This design was run with modified .lib files in place of the original ASAP7 PDK's. Gate delays, capacitances and power were changed (see the excerpt below), so these are not the results of the original ASAP7. The PDK's .lef, .gds and wire RC files are unchanged.

$ cat src/rtl/bcd_serial_addsub.sv
// Digit-serial packed-BCD adder/subtractor, one digit per clock, LSD first.
// Subtraction uses 10's complement; a negative result is recomplemented in a second pass.
module bcd_serial_addsub #(
    parameter int DIGITS = 4
) (
    input  logic                clk,
    input  logic                rst,
    input  logic                start,
    input  logic                op,
    input  logic [4*DIGITS-1:0] a,
    input  logic [4*DIGITS-1:0] b,
    output logic                busy,
    output logic                done,
    output logic [4*DIGITS-1:0] result,
    output logic                carry_out,
    output logic                sign,
    output logic                invalid
);

    localparam int W  = 4 * DIGITS;
    localparam int IW = (DIGITS > 1) ? $clog2(DIGITS) : 1;

    typedef enum logic [1:0] {IDLE, PASS1, PASS2, DONE} state_t;

    state_t          state;
    logic [IW-1:0]   idx;
    logic            carry;
    logic            op_q;
    logic [W-1:0]    a_q;
    logic [W-1:0]    b_q;

    logic [3:0]      a_dig;
    logic [3:0]      b_dig;
    logic [3:0]      r_dig;
    logic [4:0]      bd;
    logic [4:0]      s;
    logic [4:0]      t;
    logic [3:0]      sum_dig;
    logic            sum_c;
    logic [3:0]      comp_dig;
    logic            comp_c;
    logic            last;
    logic            start_bad;

    function automatic logic has_bad_digit(input logic [W-1:0] x);
        logic bad;
        bad = 1'b0;
        for (int i = 0; i < DIGITS; i++) begin
            if (x[i*4 +: 4] > 4'd9) bad = 1'b1;
        end
        return bad;
    endfunction

    // carry doubles as the recomplement carry (rc) during PASS2
    always_comb begin
        a_dig    = a_q[{idx, 2'b00} +: 4];
        b_dig    = b_q[{idx, 2'b00} +: 4];
        r_dig    = result[{idx, 2'b00} +: 4];
        bd       = op_q ? (5'd9 - {1'b0, b_dig}) : {1'b0, b_dig};
        s        = {1'b0, a_dig} + bd + {4'b0000, carry};
        sum_dig  = s[3:0];
        sum_c    = 1'b0;
        if (s > 5'd9) begin
            sum_dig = s[3:0] + 4'd6;
            sum_c   = 1'b1;
        end
        t        = 5'd9 - {1'b0, r_dig} + {4'b0000, carry};
        comp_dig = t[3:0];
        comp_c   = 1'b0;
        if (t == 5'd10) begin
            comp_dig = 4'd0;
            comp_c   = 1'b1;
        end
        last      = (idx == IW'(DIGITS - 1));
        start_bad = has_bad_digit(a) | has_bad_digit(b);
    end

    always_ff @(posedge clk) begin
        if (rst) begin
            state     <= IDLE;
            idx       <= '0;
            carry     <= 1'b0;
            op_q      <= 1'b0;
            a_q       <= '0;
            b_q       <= '0;
            busy      <= 1'b0;
            done      <= 1'b0;
            result    <= '0;
            carry_out <= 1'b0;
            sign      <= 1'b0;
            invalid   <= 1'b0;
        end else begin
            case (state)
                IDLE: begin
                    if (start) begin
                        a_q       <= a;
                        b_q       <= b;
                        op_q      <= op;
                        result    <= '0;
                        carry_out <= 1'b0;
                        sign      <= 1'b0;
                        invalid   <= 1'b0;
                        if (start_bad) begin
                            invalid <= 1'b1;
                            done    <= 1'b1;
                            state   <= DONE;
                        end else begin
                            idx   <= '0;
                            carry <= op;
                            busy  <= 1'b1;
                            state <= PASS1;
                        end
                    end
                end
                PASS1: begin
                    result[{idx, 2'b00} +: 4] <= sum_dig;
                    carry <= sum_c;
                    if (last) begin
                        if (!op_q || sum_c) begin
                            carry_out <= ~op_q & sum_c;
                            busy      <= 1'b0;
                            done      <= 1'b1;
                            state     <= DONE;
                        end else begin
                            // no end carry on subtract means a<b: magnitude needs recomplementing
                            sign  <= 1'b1;
                            idx   <= '0;
                            carry <= 1'b1;
                            state <= PASS2;
                        end
                    end else begin
                        idx <= idx + IW'(1);
                    end
                end
                PASS2: begin
                    result[{idx, 2'b00} +: 4] <= comp_dig;
                    carry <= comp_c;
                    if (last) begin
                        busy  <= 1'b0;
                        done  <= 1'b1;
                        state <= DONE;
                    end else begin
                        idx <= idx + IW'(1);
                    end
                end
                DONE: begin
                    done  <= 1'b0;
                    state <= IDLE;
                end
                default: state <= IDLE;
            endcase
        end
    end

endmodule

$ cat config.mk
export PLATFORM = asap7
export DESIGN_NAME = bcd_serial_addsub
export DESIGN_NICKNAME = d
export VERILOG_FILES = /design/src/rtl/bcd_serial_addsub.sv
export SDC_FILE = /design/constraint.sdc
export NUM_CORES = 1
export LEC_CHECK = 0
export BC_NLDM_LIB_FILES = /design/modified/asap7sc7p5t_AO_RVT_FF_nldm_211120.lib /design/modified/asap7sc7p5t_INVBUF_RVT_FF_nldm_220122.lib /design/modified/asap7sc7p5t_OA_RVT_FF_nldm_211120.lib /design/modified/asap7sc7p5t_SIMPLE_RVT_FF_nldm_211120.lib /design/modified/asap7sc7p5t_SEQ_RVT_FF_nldm_220123.lib
export BUFFER_PORTS_ARGS = -buffer_cell BUFx2_ASAP7_75t_R
export CORE_UTILIZATION = 59
export CORNER = BC
export CTS_BUF_LIST = BUFx2_ASAP7_75t_R BUFx4_ASAP7_75t_R BUFx8_ASAP7_75t_R
export DETAILED_ROUTE_END_ITERATION = 10
export MAX_ROUTING_LAYER = M5
export PLACE_DENSITY = 0.82
export SLEW_MARGIN = 15
export SYNTH_ARGS = -nofsm -noshare
export SYNTH_HDL_FRONTEND = slang
export SYNTH_SLANG_ARGS = --single-unit
$ cat constraint.sdc
# times in ps, capacitances in fF
create_clock -name clk -period 720 [get_ports clk]
set_clock_uncertainty 15 [all_clocks]
set_input_delay 144 -clock clk [delete_from_list [all_inputs] [get_ports clk]]
set_output_delay 144 -clock clk [all_outputs]
set_load 1 [all_outputs]
$ cat asap7_excerpts/config.mk
# Excerpt of asap7/config.mk
# The design's config.mk overrides what is set with ?=.
export DONT_USE_CELLS          = *x1p*_ASAP7* *xp*_ASAP7*
export DONT_USE_CELLS          += SDF* ICG*
export MIN_ROUTING_LAYER       ?= M2
export MIN_CLK_ROUTING_LAYER   ?= M4
export MAX_ROUTING_LAYER       ?= M7
$ cat asap7_excerpts/tech.lef
# Excerpt of asap7/lef/asap7_tech_1x_201209.lef
LAYER M1
  TYPE ROUTING ;
  DIRECTION VERTICAL ;
  PITCH 0.036 ;
  WIDTH 0.018 ;
END M1
LAYER M2
  TYPE ROUTING ;
  DIRECTION HORIZONTAL ;
  WIDTH 0.018 ;
  PITCH 0.045 0.036 ;
END M2
LAYER M3
  TYPE ROUTING ;
  DIRECTION VERTICAL ;
  PITCH 0.036 ;
  WIDTH 0.018 ;
END M3
LAYER M4
  TYPE ROUTING ;
  DIRECTION HORIZONTAL ;
  PITCH 0.048 ;
  WIDTH 0.024 ;
END M4
LAYER M5
  TYPE ROUTING ;
  DIRECTION VERTICAL ;
  PITCH 0.048 ;
  WIDTH 0.024 ;
END M5
LAYER M6
  TYPE ROUTING ;
  DIRECTION HORIZONTAL ;
  PITCH 0.064 ;
  WIDTH 0.032 ;
END M6
LAYER M7
  TYPE ROUTING ;
  DIRECTION VERTICAL ;
  PITCH 0.064 ;
  WIDTH 0.032 ;
  TYPE ROUTING ;
  DIRECTION VERTICAL ;
END M7
# Excerpt of asap7/lef/asap7sc7p5t_28_R_1x_220121a.lef
SITE asap7sc7p5t
  CLASS CORE ;
  SIZE 0.054 BY 0.270 ;
END asap7sc7p5t
$ cat asap7_excerpts/setRC.tcl
# Excerpt of asap7/setRC.tcl
# kohm/um and fF/um, for estimates until the routed wires are extracted.
set_layer_rc -layer M2 -resistance 4.62311E-02 -capacitance 1.84542E-01
set_layer_rc -layer M3 -resistance 3.63251E-02 -capacitance 1.53955E-01
set_layer_rc -layer M4 -resistance 2.03083E-02 -capacitance 1.89434E-01
set_layer_rc -layer M5 -resistance 1.93005E-02 -capacitance 1.71593E-01
set_layer_rc -layer M6 -resistance 1.18619E-02 -capacitance 1.76146E-01
set_layer_rc -layer M7 -resistance 1.25311E-02 -capacitance 1.47030E-01
set_wire_rc -signal -resistance 3.23151E-02 -capacitance 1.73323E-01
set_wire_rc -clock -resistance 5.13971E-02 -capacitance 1.44549E-01
$ cat asap7_excerpts/modified/cells.lib
/* Modified .lib (not the original ASAP7 values) */
/* An excerpt, not the whole library; the values are the modified ones that the flow read. It holds,
   for a selection of cell families, the type with the most total area after synthesis of the first
   run. Some cells of the worst setup path after synthesis of the first run are included. Some of
   that path's arcs have their delay table, with only the index points near the path's slews and
   loads. Where several tables fit an arc's edges, the slowest sets its delay; tables that set no
   delay on this path are left out. Further tables are examples, with their first few index points
   only. Units and nominal conditions, the same in each file, are given once. Other cells,
   attributes and tables are omitted. */
/* /design/modified/asap7sc7p5t_AO_RVT_FF_nldm_211120.lib (modified) */
library (asap7sc7p5t_AO_RVT_FF_nldm_211120) {
  delay_model : table_lookup;
  capacitive_load_unit (1,ff);
  leakage_power_unit : "1pW";
  time_unit : "1ps";
  voltage_unit : "1V";
  nom_voltage : 0.77;
  lu_table_template (delay_template_7x7_x1) {
    variable_1 : input_net_transition;
    variable_2 : total_output_net_capacitance;
  }
  cell (AO21x1_ASAP7_75t_R) {
    area : 0.08748;
    leakage_power () {
      value : 148.447;
    }
    pin (Y) {
      direction : output;
      function : "(A1 * A2) + (B)";
    }
    pin (A1) {
      direction : input;
      capacitance : 0.942412;
    }
    pin (A2) {
      direction : input;
      capacitance : 0.963943;
    }
    pin (B) {
      direction : input;
      capacitance : 0.964384;
    }
  }
  cell (AO32x1_ASAP7_75t_R) {
    area : 0.11664;
    pin (Y) {
      direction : output;
      function : "(A1 * A2 * A3) + (B1 * B2)";
      timing () {
        related_pin : "A3";
        timing_sense : positive_unate;
        timing_type : combinational;
        when : "(A1 * A2 * B1 * !B2)";
        cell_fall (delay_template_7x7_x1) {
          index_1 ("10, 20");
          index_2 ("0.72, 1.44");
          values ( \
            "20.4574, 22.6608", \
            "22.6019, 24.806" \
          );
        }
      }
    }
    pin (A1) {
      direction : input;
      capacitance : 0.845018;
    }
    pin (A2) {
      direction : input;
      capacitance : 0.714;
    }
    pin (A3) {
      direction : input;
      capacitance : 0.786521;
    }
    pin (B1) {
      direction : input;
      capacitance : 0.738582;
    }
    pin (B2) {
      direction : input;
      capacitance : 0.673495;
    }
  }
}
/* /design/modified/asap7sc7p5t_INVBUF_RVT_FF_nldm_220122.lib (modified) */
library (asap7sc7p5t_INVBUF_RVT_FF_nldm_211120) {
  lu_table_template (delay_template_7x7_x1) {
    variable_1 : input_net_transition;
    variable_2 : total_output_net_capacitance;
  }
  cell (BUFx2_ASAP7_75t_R) {
    area : 0.0729;
    leakage_power () {
      value : 166.999;
    }
    pin (Y) {
      direction : output;
      function : "A";
      timing () {
        related_pin : "A";
        timing_sense : positive_unate;
        timing_type : combinational;
        cell_rise (delay_template_7x7_x1) {
          index_1 ("20, 40, 80");
          index_2 ("5.76, 11.52, 23.04");
          values ( \
            "31.951, 42.5012, 63.2569", \
            "37.1154, 47.7662, 68.5309", \
            "43.9337, 54.5057, 75.3968" \
          );
        }
      }
    }
    pin (A) {
      direction : input;
      capacitance : 0.732843;
    }
  }
  cell (INVx1_ASAP7_75t_R) {
    area : 0.04374;
    leakage_power () {
      value : 35.2255;
    }
    pin (Y) {
      direction : output;
      function : "!A";
      timing () {
        related_pin : "A";
        timing_sense : negative_unate;
        timing_type : combinational;
        cell_rise (delay_template_7x7_x1) {
          index_1 ("5, 10, 20");
          index_2 ("0.72, 1.44, 2.88");
          values ( \
            "4.27289, 5.8976, 9.07904", \
            "5.48885, 7.2811, 10.4482", \
            "7.20966, 9.59032, 13.3417" \
          );
        }
      }
    }
    pin (A) {
      direction : input;
      capacitance : 1.0119;
    }
  }
}
/* /design/modified/asap7sc7p5t_OA_RVT_FF_nldm_211120.lib (modified) */
library (asap7sc7p5t_OA_RVT_FF_nldm_211120) {
  lu_table_template (delay_template_7x7_x1) {
    variable_1 : input_net_transition;
    variable_2 : total_output_net_capacitance;
  }
  power_lut_template (power_template_7x7_x1) {
    variable_1 : input_transition_time;
    variable_2 : total_output_net_capacitance;
  }
  cell (OA211x2_ASAP7_75t_R) {
    area : 0.11664;
    leakage_power () {
      value : 213.148;
    }
    pin (Y) {
      direction : output;
      function : "(A1 * B * C) + (A2 * B * C)";
      timing () {
        related_pin : "A1";
        timing_sense : positive_unate;
        timing_type : combinational;
        cell_rise (delay_template_7x7_x1) {
          index_1 ("5, 10");
          index_2 ("1.44, 2.88");
          values ( \
            "15.8744, 18.2397", \
            "17.0385, 19.3253" \
          );
        }
      }
      internal_power () {
        related_pin : "C";
        when : "(!A1 * A2 * B)";
        rise_power (power_template_7x7_x1) {
          index_1 ("5, 10, 20");
          index_2 ("1.44, 2.88");
          values ( \
            "0.266058, 0.273013", \
            "0.263591, 0.270311", \
            "0.260528, 0.266206" \
          );
        }
      }
    }
    pin (A1) {
      direction : input;
      capacitance : 0.589871;
    }
    pin (A2) {
      direction : input;
      capacitance : 0.621757;
    }
    pin (B) {
      direction : input;
      capacitance : 0.476349;
    }
    pin (C) {
      direction : input;
      capacitance : 0.487514;
    }
  }
}
/* /design/modified/asap7sc7p5t_SIMPLE_RVT_FF_nldm_211120.lib (modified) */
library (asap7sc7p5t_SIMPLE_RVT_FF_nldm_250407) {
  lu_table_template (delay_template_7x7) {
    variable_1 : input_net_transition;
    variable_2 : total_output_net_capacitance;
  }
  power_lut_template (power_template_7x7) {
    variable_1 : input_transition_time;
    variable_2 : total_output_net_capacitance;
  }
  cell (AND2x2_ASAP7_75t_R) {
    area : 0.08748;
    cell_leakage_power : 165.415;
    leakage_power () {
      value : 165.415;
    }
    pin (Y) {
      direction : output;
      function : "(A * B)";
      timing () {
        related_pin : "A";
        timing_sense : positive_unate;
        timing_type : combinational;
        cell_rise (delay_template_7x7) {
          index_1 ("5, 10, 20");
          index_2 ("1.44, 2.88, 5.76");
          values ( \
            "13.487, 15.7964, 19.7801", \
            "14.3872, 16.6944, 20.6729", \
            "15.9938, 18.3132, 22.3035" \
          );
        }
      }
    }
    pin (A) {
      direction : input;
      capacitance : 0.684288;
    }
    pin (B) {
      direction : input;
      capacitance : 0.698183;
    }
  }
  cell (FAx1_ASAP7_75t_R) {
    area : 0.20412;
    cell_leakage_power : 213.782;
    leakage_power () {
      value : 213.782;
    }
    pin (CON) {
      direction : output;
      function : "(!A * !B) + (!A * !CI) + (!B * !CI)";
      timing () {
        related_pin : "CI";
        timing_sense : negative_unate;
        timing_type : combinational;
        when : "(A * !B)";
        cell_fall (delay_template_7x7) {
          index_1 ("40, 80");
          index_2 ("1.44, 2.88, 5.76");
          values ( \
            "21.5494, 28.0309, 39.0818", \
            "27.2459, 35.7878, 49.5929" \
          );
        }
      }
    }
    pin (SN) {
      direction : output;
      function : "(A * B * !CI) + (A * !B * CI) + (!A * B * CI) + (!A * !B * !CI)";
    }
    pin (A) {
      direction : input;
      capacitance : 3.14665;
    }
    pin (B) {
      direction : input;
      capacitance : 3.45265;
    }
    pin (CI) {
      direction : input;
      capacitance : 2.54299;
    }
  }
  cell (NAND2x1_ASAP7_75t_R) {
    area : 0.08748;
    cell_leakage_power : 86.8971;
    leakage_power () {
      value : 86.8971;
    }
    pin (Y) {
      direction : output;
      function : "(!A) + (!B)";
      timing () {
        related_pin : "A";
        timing_sense : negative_unate;
        timing_type : combinational;
        cell_rise (delay_template_7x7) {
          index_1 ("5, 10, 20");
          index_2 ("0.72, 1.44");
          values ( \
            "7.83249, 9.85477", \
            "9.48792, 11.5223", \
            "12.4172, 14.8378" \
          );
        }
      }
      internal_power () {
        related_pin : "B";
        rise_power (power_template_7x7) {
          index_1 ("5, 10");
          index_2 ("0.72, 1.44");
          values ( \
            "0.292661, 0.319973", \
            "0.266924, 0.29062" \
          );
        }
      }
    }
    pin (A) {
      direction : input;
      capacitance : 1.18688;
    }
    pin (B) {
      direction : input;
      capacitance : 1.1886;
    }
  }
  cell (NOR2x1_ASAP7_75t_R) {
    area : 0.08748;
    cell_leakage_power : 82.5712;
    leakage_power () {
      value : 82.5712;
    }
    pin (Y) {
      direction : output;
      function : "(!A * !B)";
      timing () {
        related_pin : "A";
        timing_sense : negative_unate;
        timing_type : combinational;
        cell_fall (delay_template_7x7) {
          index_1 ("20, 40, 80");
          index_2 ("0.72, 1.44");
          values ( \
            "12.5991, 15.2718", \
            "16.2181, 19.7352", \
            "21.1324, 25.6508" \
          );
        }
      }
    }
    pin (A) {
      direction : input;
      capacitance : 1.39448;
    }
    pin (B) {
      direction : input;
      capacitance : 1.41336;
    }
  }
  cell (OR2x2_ASAP7_75t_R) {
    area : 0.08748;
    cell_leakage_power : 142.043;
    leakage_power () {
      value : 142.043;
    }
    pin (Y) {
      direction : output;
      function : "(A) + (B)";
    }
    pin (A) {
      direction : input;
      capacitance : 0.597084;
    }
    pin (B) {
      direction : input;
      capacitance : 0.594924;
    }
  }
  cell (OR4x2_ASAP7_75t_R) {
    area : 0.11664;
    pin (Y) {
      direction : output;
      function : "(A) + (B) + (C) + (D)";
      timing () {
        related_pin : "D";
        timing_sense : positive_unate;
        timing_type : combinational;
        cell_fall (delay_template_7x7) {
          index_1 ("10, 20, 40, 80");
          index_2 ("1.44, 2.88, 5.76");
          values ( \
            "33.3838, 36.7599, 42.1573", \
            "34.8943, 38.2687, 43.6699", \
            "37.6079, 40.9808, 46.3873", \
            "41.5584, 45.0398, 50.6133" \
          );
        }
      }
    }
    pin (A) {
      direction : input;
      capacitance : 0.683231;
    }
    pin (B) {
      direction : input;
      capacitance : 0.638529;
    }
    pin (C) {
      direction : input;
      capacitance : 0.63615;
    }
    pin (D) {
      direction : input;
      capacitance : 0.654904;
    }
  }
  cell (XNOR2x2_ASAP7_75t_R) {
    area : 0.16038;
    cell_leakage_power : 171.345;
    leakage_power () {
      value : 171.345;
    }
    pin (Y) {
      direction : output;
      function : "(A * B) + (!A * !B)";
      timing () {
        related_pin : "A";
        timing_sense : non_unate;
        timing_type : combinational;
        cell_rise (delay_template_7x7) {
          index_1 ("10, 20, 40");
          index_2 ("1.44, 2.88, 5.76");
          values ( \
            "22.3285, 24.6468, 28.7948", \
            "24.3912, 26.7065, 30.8652", \
            "27.3596, 29.6746, 33.8317" \
          );
        }
      }
    }
    pin (A) {
      direction : input;
      capacitance : 1.07142;
    }
    pin (B) {
      direction : input;
      capacitance : 1.0042;
    }
  }
}
/* /design/modified/asap7sc7p5t_SEQ_RVT_FF_nldm_220123.lib (modified) */
library (asap7sc7p5t_SEQ_RVT_FF_nldm_220123) {
  lu_table_template (delay_template_7x7) {
    variable_1 : input_net_transition;
    variable_2 : total_output_net_capacitance;
  }
  power_lut_template (passive_power_template_7x1) {
    variable_1 : input_transition_time;
  }
  cell (DFFHQNx1_ASAP7_75t_R) {
    area : 0.2916;
    leakage_power () {
      value : 197.414;
    }
    pin (QN) {
      direction : output;
      function : "IQN";
      timing () {
        related_pin : "CLK";
        timing_sense : non_unate;
        timing_type : rising_edge;
        cell_rise (delay_template_7x7) {
          index_1 ("5, 10");
          index_2 ("2.88, 5.76, 11.52, 23.04");
          values ( \
            "42.9582, 52.166, 68.2839, 98.9942", \
            "44.5129, 53.7414, 69.8725, 100.571" \
          );
        }
      }
    }
    pin (CLK) {
      direction : input;
      capacitance : 0.683833;
      internal_power () {
        when : "(!D * !QN)";
        fall_power (passive_power_template_7x1) {
          index_1 ("5, 10, 20");
          values ( \
            "0.656944, 0.651641, 0.646922" \
          );
        }
      }
    }
    pin (D) {
      direction : input;
      capacitance : 0.813968;
    }
    ff (IQN,IQNN) {
      clocked_on : "CLK";
      next_state : "!D";
    }
  }
}
# results with the modified .lib
-- Use of the excerpt's cells after synthesis of the first run
- cells by type (library cell ; count ; area (µm²)):
    DFFHQNx1 ; 59 ; 17.204
    OA211x2 ; 65 ; 7.582
    NAND2x1 ; 56 ; 4.899
    AO21x1 ; 37 ; 3.237
    OR2x2 ; 27 ; 2.362
    INVx1 ; 51 ; 2.231
    NOR2x1 ; 24 ; 2.100
    BUFx2 ; 26 ; 1.895
    AND2x2 ; 18 ; 1.575
    XNOR2x2 ; 9 ; 1.443
    AO32x1 ; 5 ; 0.583
    FAx1 ; 2 ; 0.408
    OR4x2 ; 2 ; 0.233
    types not in the excerpt (22) ; 93 ; 11.314
    total ; 474 ; 57.066

-- Worst setup path after synthesis of the first run, arc by arc
OpenSTA, ideal clock, no wires.
- kind: register to register
- clock arrival at the launching flip-flop: 0.0 ps
- arc by arc (library cell ; pins ; edges ; slew at the input (ps) ; fanout ; output load (fF) ; cell delay (ps) ; output arrival (ps)):
    DFFHQNx1 ; CLK->QN ; rise->rise ; 0.0 ; 6 ; 6.10 ; 51.5 ; 51.5
    BUFx2 ; A->Y ; rise->rise ; 44.3 ; 10 ; 9.59 ; 44.9 ; 96.5
    BUFx2 ; A->Y ; rise->rise ; 43.3 ; 10 ; 8.91 ; 43.5 ; 140.0
    BUFx2 ; A->Y ; rise->rise ; 40.6 ; 10 ; 9.29 ; 43.7 ; 183.7
    BUFx2 ; A->Y ; rise->rise ; 42.0 ; 10 ; 9.88 ; 45.1 ; 228.8
    NOR2x1 ; A->Y ; rise->fall ; 44.4 ; 1 ; 0.96 ; 18.0 ; 246.8
    AO21x1 ; B->Y ; fall->fall ; 19.7 ; 1 ; 0.96 ; 16.8 ; 263.5
    AO21x1 ; A2->Y ; fall->fall ; 8.1 ; 1 ; 0.91 ; 13.3 ; 276.8
    XNOR2x2 ; B->Y ; fall->fall ; 7.8 ; 1 ; 2.54 ; 21.6 ; 298.4
    FAx1 ; CI->CON ; fall->rise ; 11.8 ; 2 ; 3.55 ; 28.1 ; 326.5
    FAx1 ; CI->CON ; rise->fall ; 51.3 ; 2 ; 2.09 ; 26.3 ; 352.8
    XNOR2x2 ; A->Y ; fall->rise ; 34.8 ; 1 ; 1.00 ; 25.9 ; 378.7
    XNOR2x2 ; B->Y ; rise->fall ; 8.4 ; 5 ; 4.84 ; 31.5 ; 410.2
    NOR2x1 ; B->Y ; fall->rise ; 17.2 ; 2 ; 3.31 ; 19.4 ; 429.6
    NOR2x2 ; A->Y ; rise->fall ; 29.1 ; 5 ; 5.10 ; 21.2 ; 450.8
    OR4x2 ; D->Y ; fall->fall ; 25.1 ; 5 ; 5.03 ; 43.0 ; 493.8
    AO32x1 ; B2->Y ; fall->fall ; 22.4 ; 2 ; 1.71 ; 26.2 ; 520.0
    AO32x1 ; A3->Y ; fall->fall ; 12.0 ; 1 ; 0.81 ; 21.2 ; 541.2
- arrival time: 541.2 ps
- data required time: 695.8 ps
- path slack: 154.6 ps

# results with the modified .lib
==> flow_summary.rst, run 1 <==
.. list-table::
   :header-rows: 1

   * - Metric
     - Value
   * - Post-Place Worst Slack
     - 211 ps
   * - Area of the mapped netlist
     - 57.1 µm²
   * - Number of warning messages in the yosys log
     - 1
   * - Main synth FF type
     - DFFHQNx1
   * - Number of antenna repair diodes
     - 0
   * - Arrival time worst endpoint
     - 571 ps
   * - Internal
     - 0.000419 W
   * - Critical path peak fanout
     - 34
   * - Via density per instance
     - 7.71
   * - Destination of the critical timing path
     - idx[1]
   * - Number of buffers added for setup after CTS
     - 0
   * - Library cells used by synthesis
     - 35
   * - Leakage dissipation
     - 62.3 nW
   * - Power density cells
     - 13600 nW/µm²
   * - First-pass GRT wire length
     - 1980 µm
   * - # setup viols final
     - 0
   * - Clock slew at the register clock pins of the worst setup and hold paths
     - 40 ps
   * - Number of levels in the clock H-tree
     - 3
   * - Final RePlAce weighted congestion
     - 0.652
   * - TritonCTS clock tree
     - done
   * - Total routing usage reported by global routing
     - 0.145
   * - Maximum count of clock buffers along a single path
     - 2
   * - Count of input and output buffers
     - 56
   * - Max Cap Violations
     - 0
   * - Endpoint class of the critical path
     - flop
   * - Net Switching
     - 0.000429 W
   * - Routed Antenna Nets
     - 0
   * - Proportion of power drawn by flip-flops and latches
     - 0.237
   * - Mean area per synthesized cell
     - 0.120 µm²
   * - Final count of hold timing violations
     - 0
   * - Vert. Die Dim
     - 11.8 µm
   * - Number of nets produced by synthesis
     - 512
   * - Clock group share of total power
     - 0.094
   * - Period utilization
     - 0.716
   * - DRC violation count after routing
     - 0
   * - CTS Hold Bufs
     - 0
   * - Placement-stage cell area
     - 61.2 µm²
   * - Switching power share of the total
     - 0.506
   * - Total Negative Setup Slacks
     - 0 ps
   * - Post-synthesis sequential element count
     - 59
   * - Proportion of power drawn by combinational gates
     - 0.669
   * - Worst Path Required
     - 775 ps
   * - Number of cells upsized or downsized after cts
     - 0
   * - Final net count
     - 552
   * - Ratio of cells with drive above 1 in the final layout
     - 0.449
   * - Number of clock buffers inserted by TritonCTS
     - 9
   * - Average routed wire per standard cell
     - 2.06 µm
   * - Worst reg2reg path depth
     - 11
   * - Total Wirelength
     - 1220 µm
   * - Final hold slack
     - 33.5 ps
   * - Clock sink count
     - 59
   * - Overflow after GRT
     - 0
   * - Post-layout worst setup margin
     - 204 ps
   * - Number of global-route vias before repair
     - 4301
   * - First DRT Iteration DRCs
     - 174
   * - Hold Crit Class
     - reg2reg
   * - Category of the critical setup timing path
     - reg2reg
   * - Root Driver
     - BUFx2
   * - Status
     - completed
   * - Critical path launch point type
     - flop
   * - Post-synthesis sequential area ratio
     - 0.301
   * - Reg2Reg Launch Point
     - idx[0]
   * - Die extent in x
     - 11.8 µm
   * - Syn Inst Count
     - 474
   * - R2R Path End
     - idx[1]
   * - Core area
     - 95.0 µm²
   * - Relative slew margins
     - 0.326
   * - IO Pins
     - 57
   * - Time the final worst path needs with I/O delays and setup
     - 516 ps
   * - Worst skew pair latency
     - 72 ps
   * - Total via count after detailed routing
     - 4554
   * - Total number of placement rows
     - 36
   * - Maximum VDD drop
     - 4.17 mV
   * - Starting density of the core
     - 0.601
   * - Register-to-register setup slack
     - 204 ps
   * - Number of pins with negative max-slew slack in the final report
     - 0
   * - Beginning of the critical path
     - idx[0]
   * - Largest net degree at the start of global routing
     - 54
   * - Pin slew with the least headroom to its limit
     - 216 ps
   * - HPWL after detailed placement
     - 879 µm
   * - Max Fclk
     - 1.94 GHz
   * - Die area
     - 140 µm²
   * - Setup repair after global routing missed its margin
     - no
   * - Layout overhead on the synthesized area
     - 9.30%
   * - Post-route cell area
     - 62.4 µm²
   * - Fraction of the core area covered by cells at the end of the flow
     - 0.657
   * - Async set-or-reset flop fraction in the synthesized netlist
     - 0
   * - Number of search-and-repair iterations in the first detailed-routing pass
     - 4
-- logic make-up after synthesis --
family,synth area share
DFF,0.301
and+or+nand+nor,0.252
buffers and inverters,0.0779
adders and majority gates,0.0141
AOI/OAI and AO/OA,0.327
xor gates and xnor gates,0.0281
-- stage by stage --
step,instances,power [W]
2_1_floorplan,474,0.000710
3_3_place_gp,575,0.000759
3_5_place_dp,575,0.000765
4_1_cts,591,0.000842
5_1_grt,591,0.000873
6_report,591,0.000848
-- critical path, cell delays in order, from the launching register on --
cell      delay (ps)
DFFHQNx2         100
NOR2x1            28
AO21x1            19
AO21x1            14
XNOR2x2           22
FAx1              29
FAx1             118
NOR2x1            38
NOR2x2            27
OR4x2             45
AO32x1            28
AO32x1            22
-- registers in the layout, summed over array words and instances, names as in the netlist --
name       cells
a_q           16
op_q           1
b_q           16
carry_out      1
carry          1
done           1
state          2
idx            2
busy           1
result        16
invalid        1
sign           1
-- per-layer routing --
layer / routed length, µm / GRT usage / vias to the layer above
M3: 584 / 0.213 / 301
M4: 122 / 0.0236 / 55
M7: 0 / - / -
M1: - / - / 1739
M2: 459 / 0.264 / 2459
M5: 52 / 0.0425 / 0
M6: 0 / - / 0
-- cell usage in the layout, fill, tap and decap left out, types with 4 or more instances in the layout --
master    instances
AO221x1           4
BUFx2            67
OR4x1             5
AO21x1           37
OR3x1             8
XNOR2x2           9
AND2x2           18
AND3x1           12
AO32x1            5
OR2x2            27
NAND2x1          56
INVx1            51
OA21x2           26
AOI221x1          7
OA211x2          65
DFFHQNx1         58
NOR2x1           24
-- power groups by stage --
stage                     clock network [W]  logic, W  registers [W]
after floorplan                           0  0.000523       0.000187
after global placement                    0  0.000554       0.000204
after detailed placement                  0  0.000560       0.000205
after CTS                         0.0000799  0.000562       0.000201
after global routing              0.0000842  0.000586       0.000203
final                             0.0000797  0.000567       0.000201
-- Yosys cell counts, types with 2 or more instances --
master,n,area share
AND2x2,18,0.028
AND3x1,12,0.018
AND4x1,3,0.0054
AO211x2,2,0.0082
AO21x1,37,0.057
AO221x1,4,0.010
AO22x1,3,0.0069
AO32x1,5,0.010
AOI21x1,2,0.0041
AOI221x1,7,0.025
BUFx2,26,0.033
BUFx3,2,0.0031
DFFHQNx1,59,0.30
FAx1,2,0.0072
INVx1,51,0.039
MAJx2,3,0.0069
NAND2x1,56,0.086
NOR2x1,24,0.037
NOR3x1,3,0.0084
OA211x2,65,0.13
OA21x2,26,0.046
OAI21x1,3,0.0061
OAI22x1,3,0.0077
OR2x2,27,0.041
OR3x1,8,0.012
OR4x1,5,0.0089
OR4x2,2,0.0041
XNOR2x2,9,0.025
-- area by class of cell --
cell class	instances	area, µm²
Clock buffer	11	0.802
Multi-Input combinational cell	335	35.4
Inverter	51	2.23
Sequential cell	59	17.2
Clock inverter	5	0.350
Tap cell	72	2.10
Timing Repair Buffer	58	4.26
Fill cell	530	32.6
-- how the worst min path moves through the flow --
stage	startpoint	endpoint	slack, ps	cells past startpoint
after global routing	result[13]	result[13]	36	1
after global placement	result[13]	result[13]	30	1
after floorplan	result[13]	result[13]	29	1
final	result[13]	result[13]	33	1
after detailed placement	result[13]	result[13]	30	1
after CTS	result[13]	result[13]	33	1
Power figures use the tool's default switching activity.
==> run 2, diff against run 1 <==
--- a/config.mk
+++ b/config.mk
@@ -5,14 +5,15 @@
 export SDC_FILE = /design/constraint.sdc
 export NUM_CORES = 1
 export LEC_CHECK = 0
+export ABC_AREA = 1
 export BC_NLDM_LIB_FILES = /design/modified/asap7sc7p5t_AO_RVT_FF_nldm_211120.lib /design/modified/asap7sc7p5t_INVBUF_RVT_FF_nldm_220122.lib /design/modified/asap7sc7p5t_OA_RVT_FF_nldm_211120.lib /design/modified/asap7sc7p5t_SIMPLE_RVT_FF_nldm_211120.lib /design/modified/asap7sc7p5t_SEQ_RVT_FF_nldm_220123.lib
 export BUFFER_PORTS_ARGS = -buffer_cell BUFx2_ASAP7_75t_R
-export CORE_UTILIZATION = 59
+export CORE_UTILIZATION = 55
 export CORNER = BC
 export CTS_BUF_LIST = BUFx2_ASAP7_75t_R BUFx4_ASAP7_75t_R BUFx8_ASAP7_75t_R
 export DETAILED_ROUTE_END_ITERATION = 10
 export MAX_ROUTING_LAYER = M5
-export PLACE_DENSITY = 0.82
+export PLACE_DENSITY = 0.81
 export SLEW_MARGIN = 15
 export SYNTH_ARGS = -nofsm -noshare
 export SYNTH_HDL_FRONTEND = slang
==> constraint.sdc (replaced) <==
# times in ps, capacitances in fF
create_clock -name clk -period 450 [get_ports clk]
set_clock_uncertainty 15 [all_clocks]
set_input_delay 90 -clock clk [delete_from_list [all_inputs] [get_ports clk]]
set_output_delay 90 -clock clk [all_outputs]
set_load 1 [all_outputs]
# results with the modified .lib
==> flow_summary.rst, run 2 <==
.. list-table::
   :header-rows: 1

   * - Metric
     - Value
   * - Status
     - completed
   * - Sequential cell area in the final layout
     - 17.2 µm² (about the same)
   * - Leading cell type by number of instances after synthesis
     - INVx1
   * - TritonCTS clock tree
     - done
   * - Final cell count without fillers
     - 686 (+16%)
   * - Syn Inst Count
     - 551 (+16%)
   * - Number of pins with negative max-slew slack in the final report
     - 0 (unchanged)
   * - Largest stage delay on the critical path
     - 65 ps (-53 ps)
   * - Critical path cell sequence
     - NOR2x2, INVx2, OA22x2, OA21x2, OA21x2, XOR2x2, FAx1, FAx1, INVx1, OAI21x1, OAI21x1, INVx2, OAI21x1, NAND2x2, AOI21x1, OAI21x1, AOI21x1
   * - IO Pins
     - 57 (unchanged)
   * - Post-placement cell count
     - 670 (+17%)
   * - Cell repeated most along the worst path
     - OAI21x1
   * - WL M3
     - 587 µm (+0.51%)
   * - Maximum VDD drop
     - 9.82 mV (+140%)
   * - Cell depth of the worst min-delay path
     - 4 (+3)
   * - Arrival time worst endpoint
     - 476 ps (-95 ps)
   * - Worst Path Required
     - 495 ps (-280 ps)
   * - Top cells by area in the synthesized netlist
     - DFFHQNx1 28%, AO21x1 14%, OAI21x1 9.8%, INVx1 8.9%, AOI21x1 7.9%
   * - Overflow after GRT
     - 0 (unchanged)
   * - Total Wirelength
     - 1190 µm (-2.3%)
   * - Count of input and output buffers
     - 56 (unchanged)
   * - Total routing usage reported by global routing
     - 0.130 (-0.0152)
   * - Post-synthesis sequential area ratio
     - 0.283 (-0.0181)
   * - Category of the critical setup timing path
     - reg2reg
   * - DRC violation count after routing
     - 0 (unchanged)
   * - Top cell types by occurrence after synthesis
     - 123 x INVx1, 96 x AO21x1, 59 x DFFHQNx1, 51 x OAI21x1, 41 x AOI21x1
   * - Pin slew with the least headroom to its limit
     - 185 ps (-30.9 ps)
   * - Reg2Reg Launch Point
     - idx[1]
   * - Fill cell instance count of the final layout
     - 561 (+5.8%)
   * - Max Cap Violations
     - 0 (unchanged)
   * - Maximum count of clock buffers along a single path
     - 2 (unchanged)
   * - Core area
     - 107 µm² (+13%)
   * - Time the final worst path needs with I/O delays and setup
     - 431 ps (-84.8 ps)
   * - Largest net degree at the start of global routing
     - 43 (-20%)
   * - Endpoint class of the critical path
     - flop
   * - Commonest cells after routing, fill and taps aside
     - 123 x INVx1, 96 x AO21x1, 67 x BUFx2
   * - First DRT Iteration DRCs
     - 47 (-73%)
   * - End point of the most critical hold path
     - a_q[8]
   * - Cell taking the most area after synthesis
     - DFFHQNx1
   * - Clock slew at the register clock pins of the worst setup and hold paths
     - 44 ps (+4 ps)
   * - Register-to-register setup slack
     - 19 ps (-185 ps)
   * - Critical path launch point type
     - flop
   * - Fraction of synthesized cell area taken by the top area cell type
     - 0.283 (-0.0181)
   * - Sum of routed wire segments on M2
     - 460 µm (+0.22%)
   * - Max Fclk
     - 2.32 GHz (+20%)
   * - Number of global-route vias before repair
     - 4529 (+5.3%)
   * - Average routed wire per standard cell
     - 1.73 µm (-16%)
   * - Library cells used by synthesis
     - 38 (+8.6%)
   * - Die extent in x
     - 12.5 µm (+5.7%)
   * - # setup viols final
     - 0 (unchanged)
   * - Leakage dissipation
     - 62.3 nW (about the same)
   * - Most common cell after layout, fill and taps aside
     - INVx1
   * - Layout overhead on the synthesized area
     - 10.6%
   * - Async set-or-reset flop fraction in the synthesized netlist
     - 0 (unchanged)
   * - Routed M4 length
     - 105 µm (-14%)
   * - Top flop regs
     - a_q: 16 flops, b_q: 16 flops, result: 16 flops
   * - Total area of multi-input combinational cells
     - 35.6 µm² (+0.45%)
   * - Worst skew pair latency
     - 74 ps (+2 ps)
   * - Post-synthesis sequential element count
     - 59 (unchanged)
   * - Period utilization
     - 0.958 (+0.241)
   * - Power density cells
     - 22000 nW/µm² (+62%)
   * - Worst reg2reg path depth
     - 17 (+6)
   * - Setup repair after global routing missed its margin
     - no
   * - Hold path start
     - a[8]
   * - Number of nets produced by synthesis
     - 589 (+15%)
   * - HPWL after detailed placement
     - 934 µm (+6.3%)
   * - Cell class contributing the biggest share of worst-path delay
     - compound AO/OA/AOI/OAI gates
   * - Root Driver
     - BUFx2
   * - Post-layout worst setup margin
     - 19.1 ps (-185 ps)
   * - Final count of hold timing violations
     - 0 (unchanged)
   * - Final RePlAce weighted congestion
     - 0.598 (-8.2%)
   * - Number of levels in the clock H-tree
     - 3 (unchanged)
   * - WP buf/inv
     - 3 (+3)
   * - Number of search-and-repair iterations in the first detailed-routing pass
     - 4 (unchanged)
   * - Total number of placement rows
     - 38 (+5.6%)
   * - R2R Path End
     - result[2]
   * - Main synth FF type
     - DFFHQNx1
   * - Clock sink count
     - 59 (unchanged)
   * - Number of antenna repair diodes
     - 0 (unchanged)
   * - First-pass GRT wire length
     - 2000 µm (+1.2%)
   * - Relative slew margins
     - 0.423 (+0.0965)
   * - Number of buffers added for setup after CTS
     - 0 (unchanged)
   * - Area of the mapped netlist
     - 60.7 µm² (+6.4%)
   * - Critical path peak fanout
     - 7 (-79%)
   * - Starting density of the core
     - 0.565 (-0.0358)
   * - Post-Place Worst Slack
     - 15.2 ps (-196 ps)
   * - Number of warning messages in the yosys log
     - 1 (unchanged)
   * - Hold Crit Class
     - in2reg
   * - Vert. Die Dim
     - 12.5 µm (+5.7%)
   * - Slowest cell on crit path
     - DFFHQNx2
   * - Number of clock buffers inserted by TritonCTS
     - 9 (unchanged)
   * - Mean area per synthesized cell
     - 0.110 µm² (-8.5%)
   * - Die area
     - 156 µm² (+12%)
   * - Ratio of cells with drive above 1 in the final layout
     - 0.267 (-0.182)
   * - Total Negative Setup Slacks
     - 0 ps (unchanged)
   * - Via density per instance
     - 6.60 (-14%)
   * - Routed Antenna Nets
     - 0 (unchanged)
   * - Total via count after detailed routing
     - 4529 (-0.55%)
   * - Final net count
     - 643 (+16%)
[run 2: cell count changes after synthesis, sizes merged, moves of 14 or more]
cell   previous run  this run
INV              51       129
OA211            65         5
AND2             18        32
AOI21             2        41
NAND2            56        33
OA21             26        10
OAI21             3        51
AO21             38        96
OR2              27         1
[run 2: how the worst max path moves through the flow]
stage                start         to  slack (ps)  cells past startpoint
floorplan           idx[0]  result[6]          10                     17
global placement    idx[1]  result[2]          23                     17
detailed placement  idx[1]  result[2]          15                     17
CTS                 idx[1]  result[2]           8                     17
global route        idx[1]  result[6]           7                     17
finish              idx[1]  result[2]          19                     17
[run 2: cell families after synthesis]
kind of cell	after synthesis	synth area share
AND/OR/NAND/NOR	103	0.161
flip-flops	59	0.283
adder cells (fa/ha/maj)	3	0.00889
AO/OA/AOI/OAI	227	0.400
XOR/XNOR	6	0.0159
buffers and inverters	153	0.131
[run 2: worst reg2reg max path, delay by kind of cell, from the launching register on]
family | cells | stage delay (ps)
flip-flops | 1 | 65
buffers and inverters | 3 | 45
XOR/XNOR | 1 | 27
AND/OR/NAND/NOR | 2 | 44
AO/OA/AOI/OAI | 9 | 128
adder cells (fa/ha/maj) | 2 | 96
[run 2: cell type report]
class                      instances  area share
multi-input combinational        339       0.530
sequential                        59       0.257
timing repair buffer              67      0.0760
clock buffer                      12      0.0145
tap                               76      0.0330
inverter                         129      0.0855
clock inverter                     4     0.00456
[run 2: layer usage]
metal	up-vias	GRT usage	part of all wire
M1	1891	-	-
M2	2375	0.231	0.39
M3	226	0.199	0.49
M4	37	0.0263	0.088
M5	0	0.0291	0.031
M6	0	-	0
M7	-	-	0
[run 2: per-stage QoR]
step	total power, W	util	hold slack (ps)	cell area [µm²]
floorplan	0.00124	-	23.3	60.7
CTS	0.00148	0.625	21.5	67.1
global placement	0.00133	0.613	24.2	65.9
global route	0.00153	0.625	19.7	67.2
finish	0.00148	0.625	22.1	67.2
detailed placement	0.00134	0.613	24.5	65.9
[run 2: timing repair]
action	in CTS	in global routing
hold buffers	0	0
endpoints found under the setup margin	0	3
resized for setup	0	1
[run 2: power breakdown]
part	internal [W]	switching, W
Combinational	0.000350	0.000651
Clock	0.0000362	0.0000993
Sequential	0.000279	0.0000622
Total	0.000665	0.000813
